==> src/rtl/wb_seq_ctrl.sv <==
// Load/store/writeback sequencer: IDLE -> (MEM) -> WB, with req/ready memory handshake.
// Optional memory-timeout abort is compiled in with `define WB_TIMEOUT_EN.
module wb_seq_ctrl #(
    parameter int DW             = 32,
    parameter int AW             = 5,
    parameter int TIMEOUT_CYCLES = 16
) (
    input  logic          clk,
    input  logic          rst_n,
    input  logic          instr_valid,
    output logic          instr_ready,
    input  logic          is_load,
    input  logic          is_store,
    input  logic [AW-1:0] rd,
    input  logic [DW-1:0] alu_result,
    input  logic [DW-1:0] store_data,
    output logic          mem_req,
    output logic          mem_we,
    output logic [DW-1:0] mem_addr,
    output logic [DW-1:0] mem_wdata,
    input  logic          mem_ready,
    input  logic [DW-1:0] mem_rdata,
    output logic [DW-1:0] alu_q,
    output logic [DW-1:0] mem_q,
    output logic          wb_sel,
    output logic          rf_we,
    output logic [AW-1:0] rf_waddr,
    output logic          instr_done,
    output logic          err
);

    // state  | meaning
    // S_IDLE | waiting for an instruction, instr_ready high
    // S_MEM  | memory request outstanding until mem_ready (or timeout)
    // S_WB   | single writeback cycle, instr_done pulse
    localparam logic [1:0] S_IDLE = 2'd0;
    localparam logic [1:0] S_MEM  = 2'd1;
    localparam logic [1:0] S_WB   = 2'd2;

    logic [1:0]    state_q, state_d;
    logic [AW-1:0] waddr_q, waddr_d;
    logic [DW-1:0] addr_q, addr_d;
    logic [DW-1:0] wdata_q, wdata_d;
    logic [DW-1:0] mdata_q, mdata_d;
    logic          load_q, load_d;
    logic          store_q, store_d;
    logic          sel_q, sel_d;
    logic          accept;

`ifdef WB_TIMEOUT_EN
    logic [7:0] cnt_q, cnt_d;
    logic       tout_q, tout_d;
`endif

    assign accept = instr_valid && (state_q == S_IDLE);

    always_comb begin
        state_d = state_q;
        waddr_d = waddr_q;
        addr_d  = addr_q;
        wdata_d = wdata_q;
        mdata_d = mdata_q;
        load_d  = load_q;
        store_d = store_q;
        sel_d   = sel_q;
`ifdef WB_TIMEOUT_EN
        cnt_d   = cnt_q;
        tout_d  = tout_q;
`endif
        case (state_q)
            S_IDLE: begin
                if (accept) begin
                    waddr_d = rd;
                    addr_d  = alu_result;
                    wdata_d = store_data;
                    load_d  = is_load;
                    store_d = is_store && !is_load;
`ifdef WB_TIMEOUT_EN
                    cnt_d   = 8'd0;
                    tout_d  = 1'b0;
`endif
                    if (is_load || is_store) begin
                        state_d = S_MEM;
                    end else begin
                        state_d = S_WB;
                        sel_d   = 1'b0;
                    end
                end
            end
            S_MEM: begin
                if (mem_ready) begin
                    state_d = S_WB;
                    sel_d   = load_q;
                    if (load_q) mdata_d = mem_rdata;
                end
`ifdef WB_TIMEOUT_EN
                else if (cnt_q == 8'(TIMEOUT_CYCLES - 1)) begin
                    state_d = S_WB;
                    sel_d   = load_q;
                    tout_d  = 1'b1;
                end else begin
                    cnt_d = cnt_q + 8'd1;
                end
`endif
            end
            S_WB:    state_d = S_IDLE;
            default: state_d = S_IDLE;
        endcase
    end

    always_ff @(posedge clk or negedge rst_n) begin
        if (!rst_n) begin
            state_q <= S_IDLE;
            waddr_q <= '0;
            addr_q  <= '0;
            wdata_q <= '0;
            mdata_q <= '0;
            load_q  <= 1'b0;
            store_q <= 1'b0;
            sel_q   <= 1'b0;
        end else begin
            state_q <= state_d;
            waddr_q <= waddr_d;
            addr_q  <= addr_d;
            wdata_q <= wdata_d;
            mdata_q <= mdata_d;
            load_q  <= load_d;
            store_q <= store_d;
            sel_q   <= sel_d;
        end
    end

`ifdef WB_TIMEOUT_EN
    always_ff @(posedge clk or negedge rst_n) begin
        if (!rst_n) begin
            cnt_q  <= 8'd0;
            tout_q <= 1'b0;
        end else begin
            cnt_q  <= cnt_d;
            tout_q <= tout_d;
        end
    end
    assign err = (state_q == S_WB) && tout_q;
`else
    assign err = 1'b0;
`endif

    // Outputs decode straight from state so reset removes mem_req without a clock.
    assign instr_ready = (state_q == S_IDLE);
    assign mem_req     = (state_q == S_MEM);
    assign mem_we      = (state_q == S_MEM) && store_q;
    assign mem_addr    = addr_q;
    assign mem_wdata   = wdata_q;
    assign alu_q       = addr_q;
    assign mem_q       = mdata_q;
    assign wb_sel      = sel_q;
    assign rf_waddr    = waddr_q;
    assign instr_done  = (state_q == S_WB);
    assign rf_we       = (state_q == S_WB) && !store_q && !err && (waddr_q != '0);

endmodule

==> config.mk <==
export PLATFORM = asap7
export DESIGN_NAME = wb_seq_ctrl
export DESIGN_NICKNAME = d
export VERILOG_FILES = /design/src/rtl/wb_seq_ctrl.sv
export SDC_FILE = /design/constraint.sdc
export NUM_CORES = 1
export LEC_CHECK = 0
export BUFFER_PORTS_ARGS = -buffer_cell BUFx2_ASAP7_75t_R
export CORE_UTILIZATION = 50
export CORNER = BC
export CTS_CLUSTER_SIZE = 16
export DETAILED_ROUTE_END_ITERATION = 10
export PLACE_DENSITY = 0.88
export SYNTH_ARGS = -nofsm -noshare
export SYNTH_HDL_FRONTEND = slang
export SYNTH_SLANG_ARGS = --single-unit
export TNS_END_PERCENT = 30
==> constraint.sdc <==
# times in ps, capacitances in fF
create_clock -name clk -period 420 [get_ports clk]
set_input_delay 84 -clock clk [delete_from_list [all_inputs] [get_ports clk]]
set_output_delay 84 -clock clk [all_outputs]
set_load 5 [all_outputs]
After elaboration in Yosys (flattened, before gate mapping)
Cells that the tools add are included.
{ "word_totals": {"regBits": 106} }
{ "classes": {"eq_ne": 5, "mux": 8, "reduce_logical": 15} }
{ "op_table": {"columns": ["operator", "n"], "rows": [
  ["2-bit 2-to-1 mux", 3],
  ["1-bit logical AND", 5],
  ["5-bit nonzero test", 1],
  ["2-bit by 1-bit inequality test with 1-bit output (second input constant)", 2],
  ["2-bit case mux with 2 select lines", 1],
  ["2-bit AND reduction", 2],
  ["4-bit AND reduction", 1],
  ["1-bit 2-to-1 mux", 3],
  ["3-bit AND reduction", 1],
  ["2-bit by 1-bit == test with 1-bit output (second input constant)", 1],
  ["2-bit == test (second input constant)", 1],
  ["1-bit zero test", 2],
  ["2-bit zero test", 1],
  ["2-bit inequality test (second input constant)", 1],
  ["1-bit case mux with 2 select lines", 1],
  ["2-bit nonzero test", 1],
  ["1-bit logical OR", 1]
]} }

Logic depth before layout (Yosys ltp)
Gate-level depths: netlist of run 1.
{ "logic_depth": {"depth_word": 4, "ltp_mapped": 4} }

Worst setup path after synthesis of run 1
OpenSTA, ideal clock, no wires.
{ "synth_timing": {"path_type": "register -> output", "from": "register state_q[0]", "to": "output port mem_we", "arrival_time_ps": 137.6, "required_ps": 336.0, "setup_slack_ps": 198.4, "stages_incl_launch_ff": 5, "n_path_buf": 1, "path_cell_list": "DFFASRHQNx1 INVx3 BUFx2 NAND2x1 NOR2x1"} }
{ "synth_via": {"elab_chain_len": 2} }
{ "synth_lines": {"columns": ["element", "line_no", "source"], "rows": [
  ["from (decl)", "40", "logic [1:0] state_q, state_d;"],
  ["from (signal assigned)", "122", "state_q <= state_d;"],
  ["2-bit by 1-bit == test with 1-bit output", "151", "assign mem_we = (state_q == S_MEM) && store_q;"],
  ["1-bit logical AND", "151", null],
  ["to (decl)", "18", "output logic mem_we,"]
]} }
Every way passes these cells.

Final worst setup path of run 1
Ends and elaborated chain as after synthesis.

==> flow_summary.ini, run 1 <==
[clock_tree]
root_buffer = BUFx4
cts_sinks = 106
numCtsBuffers = 9
clockBufferDepth = 2
h-tree-depth = 3
post_cts_resized = 0
hold_buffers = 0
cts_setup_buffers = 0
insertion_delay_ps = 49
clkSlewWorstSetupHoldPaths_ps = 23
cts_tree = built

[grt]
grt_pass1_vias = 5149
grt_pass1_wl_mm = 2.52
grt_overflow = 0
grt_max_degree = 73
track_usage_pct = 10.1

[place]
place_ws_ps = 175
io_buffers = 245
place_hpwl_mm = 1.23
gp_congestion = 0.572

[sta]
final.setup.tns_ps = 0
final_hold_viol_count = 0
maxSlewHeadroom_pct = 21.0
timing.final.crit_period_ps = 304
fmax_mhz = 3290
finalWorstSetupSlack_ps = 116
rsz0062_at_grt = false
tightestPinTransition_ps = 253
period_share_pct = 72.3
setup_viol = 0
skew_ps = 3.17
slew_viol_final = 0

[yosys]
synth_cell_type_count = 26
yosys_warnings = 1
ys_seq_elements = 106
synthTopCellsByCount = INVx1 (107), DFFASRHQNx1 (106), AO21x1 (83)
syn_area_um2 = 71.7
post_synth.cell_area_avg_um2 = 0.143
synth_top_area_cell = DFFASRHQNx1
seq_area_frac_synth_pct = 56.0
synth_top_flop_cell = DFFASRHQNx1
ys_top_cells_by_area = DFFASRHQNx1 (56%), AO21x1 (10%), AND2x2 (9.0%)
yosysMostFrequentCell = INVx1
synthCells = 502
synth_top_area_share_pct = 56.0
async_reset_ff_share_pct = 100

[worst_setup_path]
endpoint_kind = output pin
crit_type = flip-flop to output pin
rr_worst_depth = 3
arrival_ps = 220
crit_fanout = 35
slowest_delay_ps = 69
startpoint_type = flip-flop
crit_slowest_cell = DFFASRHQNx1
crit_path_cell_trace = INVx3 > NAND2x1 > NOR2x1 > BUFx2
critPathRequiredTime_ps = 336

[drt]
dr.first_iter.drc_count = 121
postRouteAntennaNets = 0
vias = 5525
vias_per_cell = 6.17
drt-m2-wl_um = 510
drc_errors = 0
m4WireLength_um = 312
drt_wl_total_mm = 1.62
routedWlPerCell_um = 1.81
drtPass1Iterations = 4
route.m3.wl_um = 675

[power]
ir_worst_vdd_mv = 3.58
pwr_density_cell_mw_per_mm2 = 19800
power.leakage_nw = 41.1

[floorplanning]
core_area_um2 = 142
die_y_um = 14.0
start_util_pct = 50.6
dieArea_um2 = 195
rows = 44
die_w_um = 14.0
io_pins = 247

[finish]
area_delta_synth_final_pct = 30.2
nFillCells = 711
n_antenna_cell = 0
final_nets = 910
layout-drive-gt1-share_pct = 44.9

[worst_hold_path]
min_path_cells = 1
hold_class = flip-flop to flip-flop

[status]
outcome = finished, final reports clean

[run]
drv_cap = 0
stage by stage:
| stage | utilization [%] | std cells | power (mW) | cell area [um^2] | hold WS [ps] |
|---|---|---|---|---|---|
| after floorplan | - | 607 | 1.41 | 76.3 | 39.8 |
| after global placement | 64.7 | 880 | 1.64 | 91.7 | 42.7 |
| after detailed placement | 64.7 | 880 | 1.65 | 91.7 | 43.4 |
| after CTS | 65.9 | 896 | 1.86 | 93.4 | 43.5 |
| after global routing | 65.9 | 896 | 1.91 | 93.4 | 45.2 |
| final | 65.9 | 896 | 1.85 | 93.4 | 43.5 |
sequential cells by signal (all words and copies together) (netlist names):
register	count
load_q	1
store_q	1
wb_sel	1
mem_q	32
rf_waddr	5
mem_wdata	32
state_q	2
alu_q	32
layer usage:
metal  share of wire [%]  track usage (%)
M3                    42             16.9
M4                    19             6.80
M7                     0                0
M2                    32             21.5
M5                   7.5             5.46
M6                     0                0
worst max-delay path: cells and delay by family, from the launching register on:
kind | cells | cell delay [ps]
DFF | 1 | 69
buffers and inverters | 2 | 56
and+or+nand+nor | 2 | 39
report_power, final:
part,internal (mW),total [mW],switching [mW]
sequential,0.578,0.631,0.0525
clock,0.0810,0.210,0.129
combinational,0.370,1.01,0.642
path summary, 6_finish.rpt:
kind | startpoint | end | slack (ps)
worst max-delay path | state_q[0]$_DFFE_PN0P_ | mem_we | 116
worst min-delay path | store_q$_DFFE_PN0P_ | store_q$_DFFE_PN0P_ | 43
worst max register to register | state_q[1]$_DFFE_PN0P_ | alu_q[11]$_DFFE_PN0P_ | 172
worst min register to register | store_q$_DFFE_PN0P_ | store_q$_DFFE_PN0P_ | 43
max in group asynchronous | rst_n | mem_wdata[28]$_DFFE_PN0P_ | 249
min in group asynchronous | rst_n | alu_q[12]$_DFFE_PN0P_ | 62
cells in the final DEF, fill, tap and decap left out, drive strengths merged:
cell and instances:
DFFASRHQN 106, TIEHI 106, OR2 1, BUF 259, OAI21 1, AO22 1
TIELO 1, OAI22 1, AND2 74, INV 113, AO21 102, AND3 1
OR3 1, AO221 1, NAND3 2, OA211 1, NAND2 1, OR4 2
NOR2 2, AND5 32
area by class of cell:
class	instances	area, um^2	area share, %
Clock buffer	11	1.27	1.36
Clock inverter	5	0.437	0.468
Inverter	108	4.75	5.09
Multi-Input combinational cell	223	21.4	22.9
Sequential cell	106	40.2	43.0
Tap cell	88	2.57	2.75
Tie cell	107	4.68	5.01
Timing Repair Buffer	248	18.1	19.4
cell families after synthesis:
| family | after synthesis | share of synthesized area [%] |
|---|---|---|
| AND/OR/NAND/NOR | 116 | 16.1 |
| flip-flops | 106 | 56.0 |
| buffers and inverters | 171 | 14.1 |
| AO/OA/AOI/OAI | 107 | 13.7 |
| other | 2 | 0.122 |
No activity file was read; power rests on OpenSTA's default activity.
==> inputs of run 2 (changes only) <==
--- a/config.mk
+++ b/config.mk
@@ -6,11 +6,11 @@
 export NUM_CORES = 1
 export LEC_CHECK = 0
 export BUFFER_PORTS_ARGS = -buffer_cell BUFx2_ASAP7_75t_R
-export CORE_UTILIZATION = 50
+export CORE_UTILIZATION = 49
 export CORNER = BC
 export CTS_CLUSTER_SIZE = 16
 export DETAILED_ROUTE_END_ITERATION = 10
-export PLACE_DENSITY = 0.88
+export PLACE_DENSITY = 0.87
 export SYNTH_ARGS = -nofsm -noshare
 export SYNTH_HDL_FRONTEND = slang
 export SYNTH_SLANG_ARGS = --single-unit
==> constraint.sdc (replaced) <==
# times in ps, capacitances in fF
create_clock -name clk -period 300 [get_ports clk]
set_input_delay 60 -clock clk [delete_from_list [all_inputs] [get_ports clk]]
set_output_delay 60 -clock clk [all_outputs]
set_load 5 [all_outputs]
==> run 2 against run 1 <==
Clock-buffer cell count increased by 1. Flip-flop and latch count did not move. Worst setup slack worse by 88 ps. Register-to-register slack got worse by 90 ps. Critical path depth unchanged. Via count up 0.34%. Die area rose by 1.8%. Utilization fell by 0.46 points. Cell area increased by 0.20%. Hold slack worse by 22 ps. First-iteration DRC count up 60%. Critical path type unchanged.
==> flow_summary.ini, run 2 (same netlist as run 1, synthesis figures left out) <==
[status]
outcome = finished, final reports clean

[finish]
final_nets = 912
final_cell_mix = BUFx2 (247), INVx1 (107), DFFASRHQNx1 (106), TIEHIx1 (106), AO21x1 (83)
final_common_cell = BUFx2
layout-drive-gt1-share_pct = 45.1
n_antenna_cell = 0
area_delta_synth_final_pct = 30.4

[place]
place_hpwl_mm = 1.22
gp_congestion = 0.581
io_buffers = 245

[grt]
track_usage_pct = 9.92
grt_pass1_wl_mm = 2.52
grt_max_degree = 73
grt_overflow = 0
grt_pass1_vias = 5269

[worst_setup_path]
crit_type = flip-flop to output pin
endpoint_kind = output pin
crit_start = state_q[0]$_DFFE_PN0P_
critPathRequiredTime_ps = 240
crit_fanout = 35
arrival_ps = 212
startpoint_type = flip-flop
regToRegStartpoint = state_q[1]$_DFFE_PN0P_
rr_worst_depth = 3

[drt]
postRouteAntennaNets = 0
drt_wl_total_mm = 1.62
vias_per_cell = 6.17
drtPass1Iterations = 4
vias = 5544
dr.first_iter.drc_count = 193
drc_errors = 0
routedWlPerCell_um = 1.80

[sta]
final.setup.tns_ps = 0
period_share_pct = 90.7
fmax_mhz = 3670
timing.final.crit_period_ps = 272
rsz0062_at_grt = false
setup_viol = 0
final_hold_viol_count = 0
tightestPinTransition_ps = 187
skew_ps = 3.75
maxSlewHeadroom_pct = 41.4
slew_viol_final = 0

[floorplanning]
die_y_um = 14.1
dieArea_um2 = 199
die_w_um = 14.1
core_area_um2 = 143
start_util_pct = 50.1
rows = 44
io_pins = 247

[clock_tree]
clockBufferDepth = 2
cts_setup_buffers = 0
hold_buffers = 0
h-tree-depth = 3
post_cts_resized = 0
cts_tree = built
clkSlewWorstSetupHoldPaths_ps = 23
root_buffer = BUFx4
insertion_delay_ps = 50
numCtsBuffers = 9
cts_sinks = 106

[power]
finalPower_mw = 2.58
ir_worst_vdd_mv = 5.18
pwr_density_cell_mw_per_mm2 = 27600
power.leakage_nw = 41.3

[run]
drv_cap = 0

[worst_hold_path]
hold_class = primary input to asynchronous set/reset pin
-- run 2: cell count changes in the layout (fill, tap and decap cells not counted), sizes merged --
cell  delta
INV      -1
BUF      +3
-- run 2: per-layer routing --
layer / up-vias / wire (um) / global-route usage (%)
M1: 2050 / - / -
M5: 4 / 127 / 5.09
M7: - / 0 / 0
M3: 479 / 703 / 17.5
M6: 0 / 0 / 0
M2: 2871 / 508 / 21.8
M4: 140 / 279 / 5.10
-- run 2: where the power goes --
group | internal (mW) | leakage [nW] | total (mW) | switching [mW]
combinational | 0.519 | 28.0 | 1.42 | 0.899
clock | 0.110 | 1.21 | 0.283 | 0.172
sequential | 0.810 | 12.1 | 0.883 | 0.0737
total | 1.44 | 41.3 | 2.58 | 1.14
-- run 2: path summary, 6_finish.rpt --
path / endpoint / slack [ps]
worst max-delay path: mem_we / 28
worst min-delay path: alu_q[17]$_DFFE_PN0P_ / 21
worst max register to register: alu_q[14]$_DFFE_PN0P_ / 82
worst min register to register: store_q$_DFFE_PN0P_ / 43
max in group asynchronous: mem_wdata[0]$_DFFE_PN0P_ / 236
min in group clk: store_q$_DFFE_PN0P_ / 27
-- run 2: area by class of cell --
| type | instances | area, um^2 |
|---|---|---|
| Clock buffer | 12 | 1.30 |
| Clock inverter | 4 | 0.306 |
| Fill cell | 793 | 49.5 |
| Inverter | 108 | 4.75 |
| Multi-Input combinational cell | 223 | 21.4 |
| Sequential cell | 106 | 40.2 |
| Tap cell | 88 | 2.57 |
| Tie cell | 107 | 4.68 |
| Timing Repair Buffer | 250 | 18.4 |
-- run 2: critical path: stages (launching register included) --
cell	delay (ps)
DFFASRHQNx1	68
INVx3	33
NAND2x1	28
NOR2x1	10
BUFx2	21
-- run 2: through the flow --
stage	utilization, %	hold slack (ps)	cells	instance area (um^2)	worst slack [ps]
after floorplan	-	39.8	607	76.3	102
after global placement	64.3	43.0	882	92.0	83.6
after detailed placement	64.3	43.4	882	92.0	81.9
after CTS	65.4	25.0	898	93.6	25.0
after global routing	65.4	20.5	898	93.6	17.0
final	65.4	21.5	898	93.6	27.9
==> inputs of run 3 (changes only) <==
--- a/config.mk
+++ b/config.mk
@@ -6,6 +6,7 @@
 export NUM_CORES = 1
 export LEC_CHECK = 0
 export BUFFER_PORTS_ARGS = -buffer_cell BUFx2_ASAP7_75t_R
+export CORE_ASPECT_RATIO = 2
 export CORE_UTILIZATION = 49
 export CORNER = BC
 export CTS_CLUSTER_SIZE = 16
==> run 3 against run 2 <==
Utilization rose by 0.31 points. Sequential share of layout area shrank 0.54 points. First-iteration DRC count fell by 15%. Critical endpoint unchanged. Largest cell class unchanged. Largest power group unchanged.
==> flow_summary.ini, run 3 (same netlist as run 1, synthesis figures left out) <==
[grt]
grt_overflow = 0
track_usage_pct = 9.78
grt_pass1_wl_mm = 2.55
grt_max_degree = 72
grt_pass1_vias = 5332

[floorplanning]
rows = 63
dieArea_um2 = 202
io_pins = 247
die_y_um = 19.1
core_area_um2 = 144
start_util_pct = 49.7
die_w_um = 10.6

[worst_hold_path]
hold_class = primary input to asynchronous set/reset pin

[worst_setup_path]
rr_worst_depth = 4
regToRegStartpoint = state_q[1]$_DFFE_PN0P_
startpoint_type = flip-flop
critPathRequiredTime_ps = 240
r2r_slack_ps = 70
endpoint_kind = output pin
arrival_ps = 218
crit_fanout = 35
crit_type = flip-flop to output pin
reg2reg_to = mem_wdata[25]$_DFFE_PN0P_

[sta]
final_hold_viol_count = 0
finalWorstSetupSlack_ps = 22.3
rsz0062_at_grt = false
tightestPinTransition_ps = 155
period_share_pct = 92.6
slew_viol_final = 0
final.setup.tns_ps = 0
skew_ps = 5.43
hold_slack_ps = 18.0
fmax_mhz = 3600
timing.final.crit_period_ps = 278
maxSlewHeadroom_pct = 51.7
setup_viol = 0

[clock_tree]
cts_setup_buffers = 0
numCtsBuffers = 9
h-tree-depth = 3
insertion_delay_ps = 51
cts_tree = built
clockBufferDepth = 2
hold_buffers = 0
root_buffer = BUFx4
post_cts_resized = 0
clkSlewWorstSetupHoldPaths_ps = 24
cts_sinks = 106

[power]
pwr_density_cell_mw_per_mm2 = 27300
ir_worst_vdd_mv = 8.62
power.leakage_nw = 41.4

[place]
place_hpwl_mm = 1.24
gp_congestion = 0.573
dp.cells = 920
place_ws_ps = 78.8
io_buffers = 245

[drt]
route.m3.wl_um = 669
dr.first_iter.drc_count = 165
drc_errors = 0
drt-m2-wl_um = 555
drt_wl_total_mm = 1.64
drtPass1Iterations = 2
m4WireLength_um = 326
vias_per_cell = 5.85
postRouteAntennaNets = 0
routedWlPerCell_um = 1.75
vias = 5480

[finish]
final_nets = 912
n_antenna_cell = 0
area_delta_synth_final_pct = 32.1
final_util_pct = 65.7
final_cell_mix = BUFx2 (245), INVx1 (107), DFFASRHQNx1 (106), TIEHIx1 (106), AO21x1 (83)
nFillCells = 757
multi_input_area_um2 = 21.4
final_cells = 936
final_common_cell = BUFx2
regArea_um2 = 40.2
layout-drive-gt1-share_pct = 45.1

[run]
drv_cap = 0

[status]
outcome = finished, final reports clean
[run 3: changes by cell type in the layout (fill, tap and decap cells not counted), sizes merged]
cell	before	now
BUF	262	261
INV	112	113
[run 3: final cells by class]
class | instances | area share, %
clock buffers | 11 | 1.34
inverters | 108 | 5.02
well taps | 126 | 3.88
repair buffers | 250 | 19.4
flip-flops and latches | 106 | 42.4
tie cells | 107 | 4.94
clock inverters | 5 | 0.446
multi-input cells | 223 | 22.6
[run 3: critical path, cell delays in order (launching register included)]
cell and delay, ps:
DFFASRHQNx1 70, INVx3 35, NAND2x1 29, NOR2x1 11, BUFx2 21
[run 3: worst max path at each step]
stage                           startpoint     end  slack, ps  cells past startpoint
CTS                 state_q[0]$_DFFE_PN0P_  mem_we         21                      4
global placement    state_q[0]$_DFFE_PN0P_  mem_we         82                      4
global route        state_q[0]$_DFFE_PN0P_  mem_we         15                      4
detailed placement  state_q[0]$_DFFE_PN0P_  mem_we         79                      4
finish              state_q[0]$_DFFE_PN0P_  mem_we         22                      4
floorplan           state_q[0]$_DFFE_PN0P_  mem_we        102                      4
[run 3: through the flow]
stage | area [um^2] | power [mW]
final | 94.8 | 2.59
after global routing | 94.8 | 2.67
after CTS | 94.8 | 2.60
after detailed placement | 93.1 | 2.32
after global placement | 93.1 | 2.30
after floorplan | 76.3 | 1.98
[run 3: report_power, final]
group | total [mW] | internal, mW | switching, mW | leakage, nW
Sequential | 0.884 | 0.809 | 0.0743 | 12.1
Clock | 0.292 | 0.113 | 0.179 | 1.30
Combinational | 1.41 | 0.515 | 0.899 | 28.0
Total | 2.59 | 1.44 | 1.15 | 41.4
[run 3: per-layer routing]
| layer | global-route usage (%) | part of all wire, % | vias to the layer above |
|---|---|---|---|
| M7 | 0 | 0 | - |
| M6 | 0 | 0 | 0 |
| M5 | 3.97 | 5.2 | 0 |
| M4 | 7.07 | 20 | 90 |
| M3 | 16.5 | 41 | 487 |
| M2 | 21.7 | 34 | 2853 |
| M1 | - | - | 2050 |
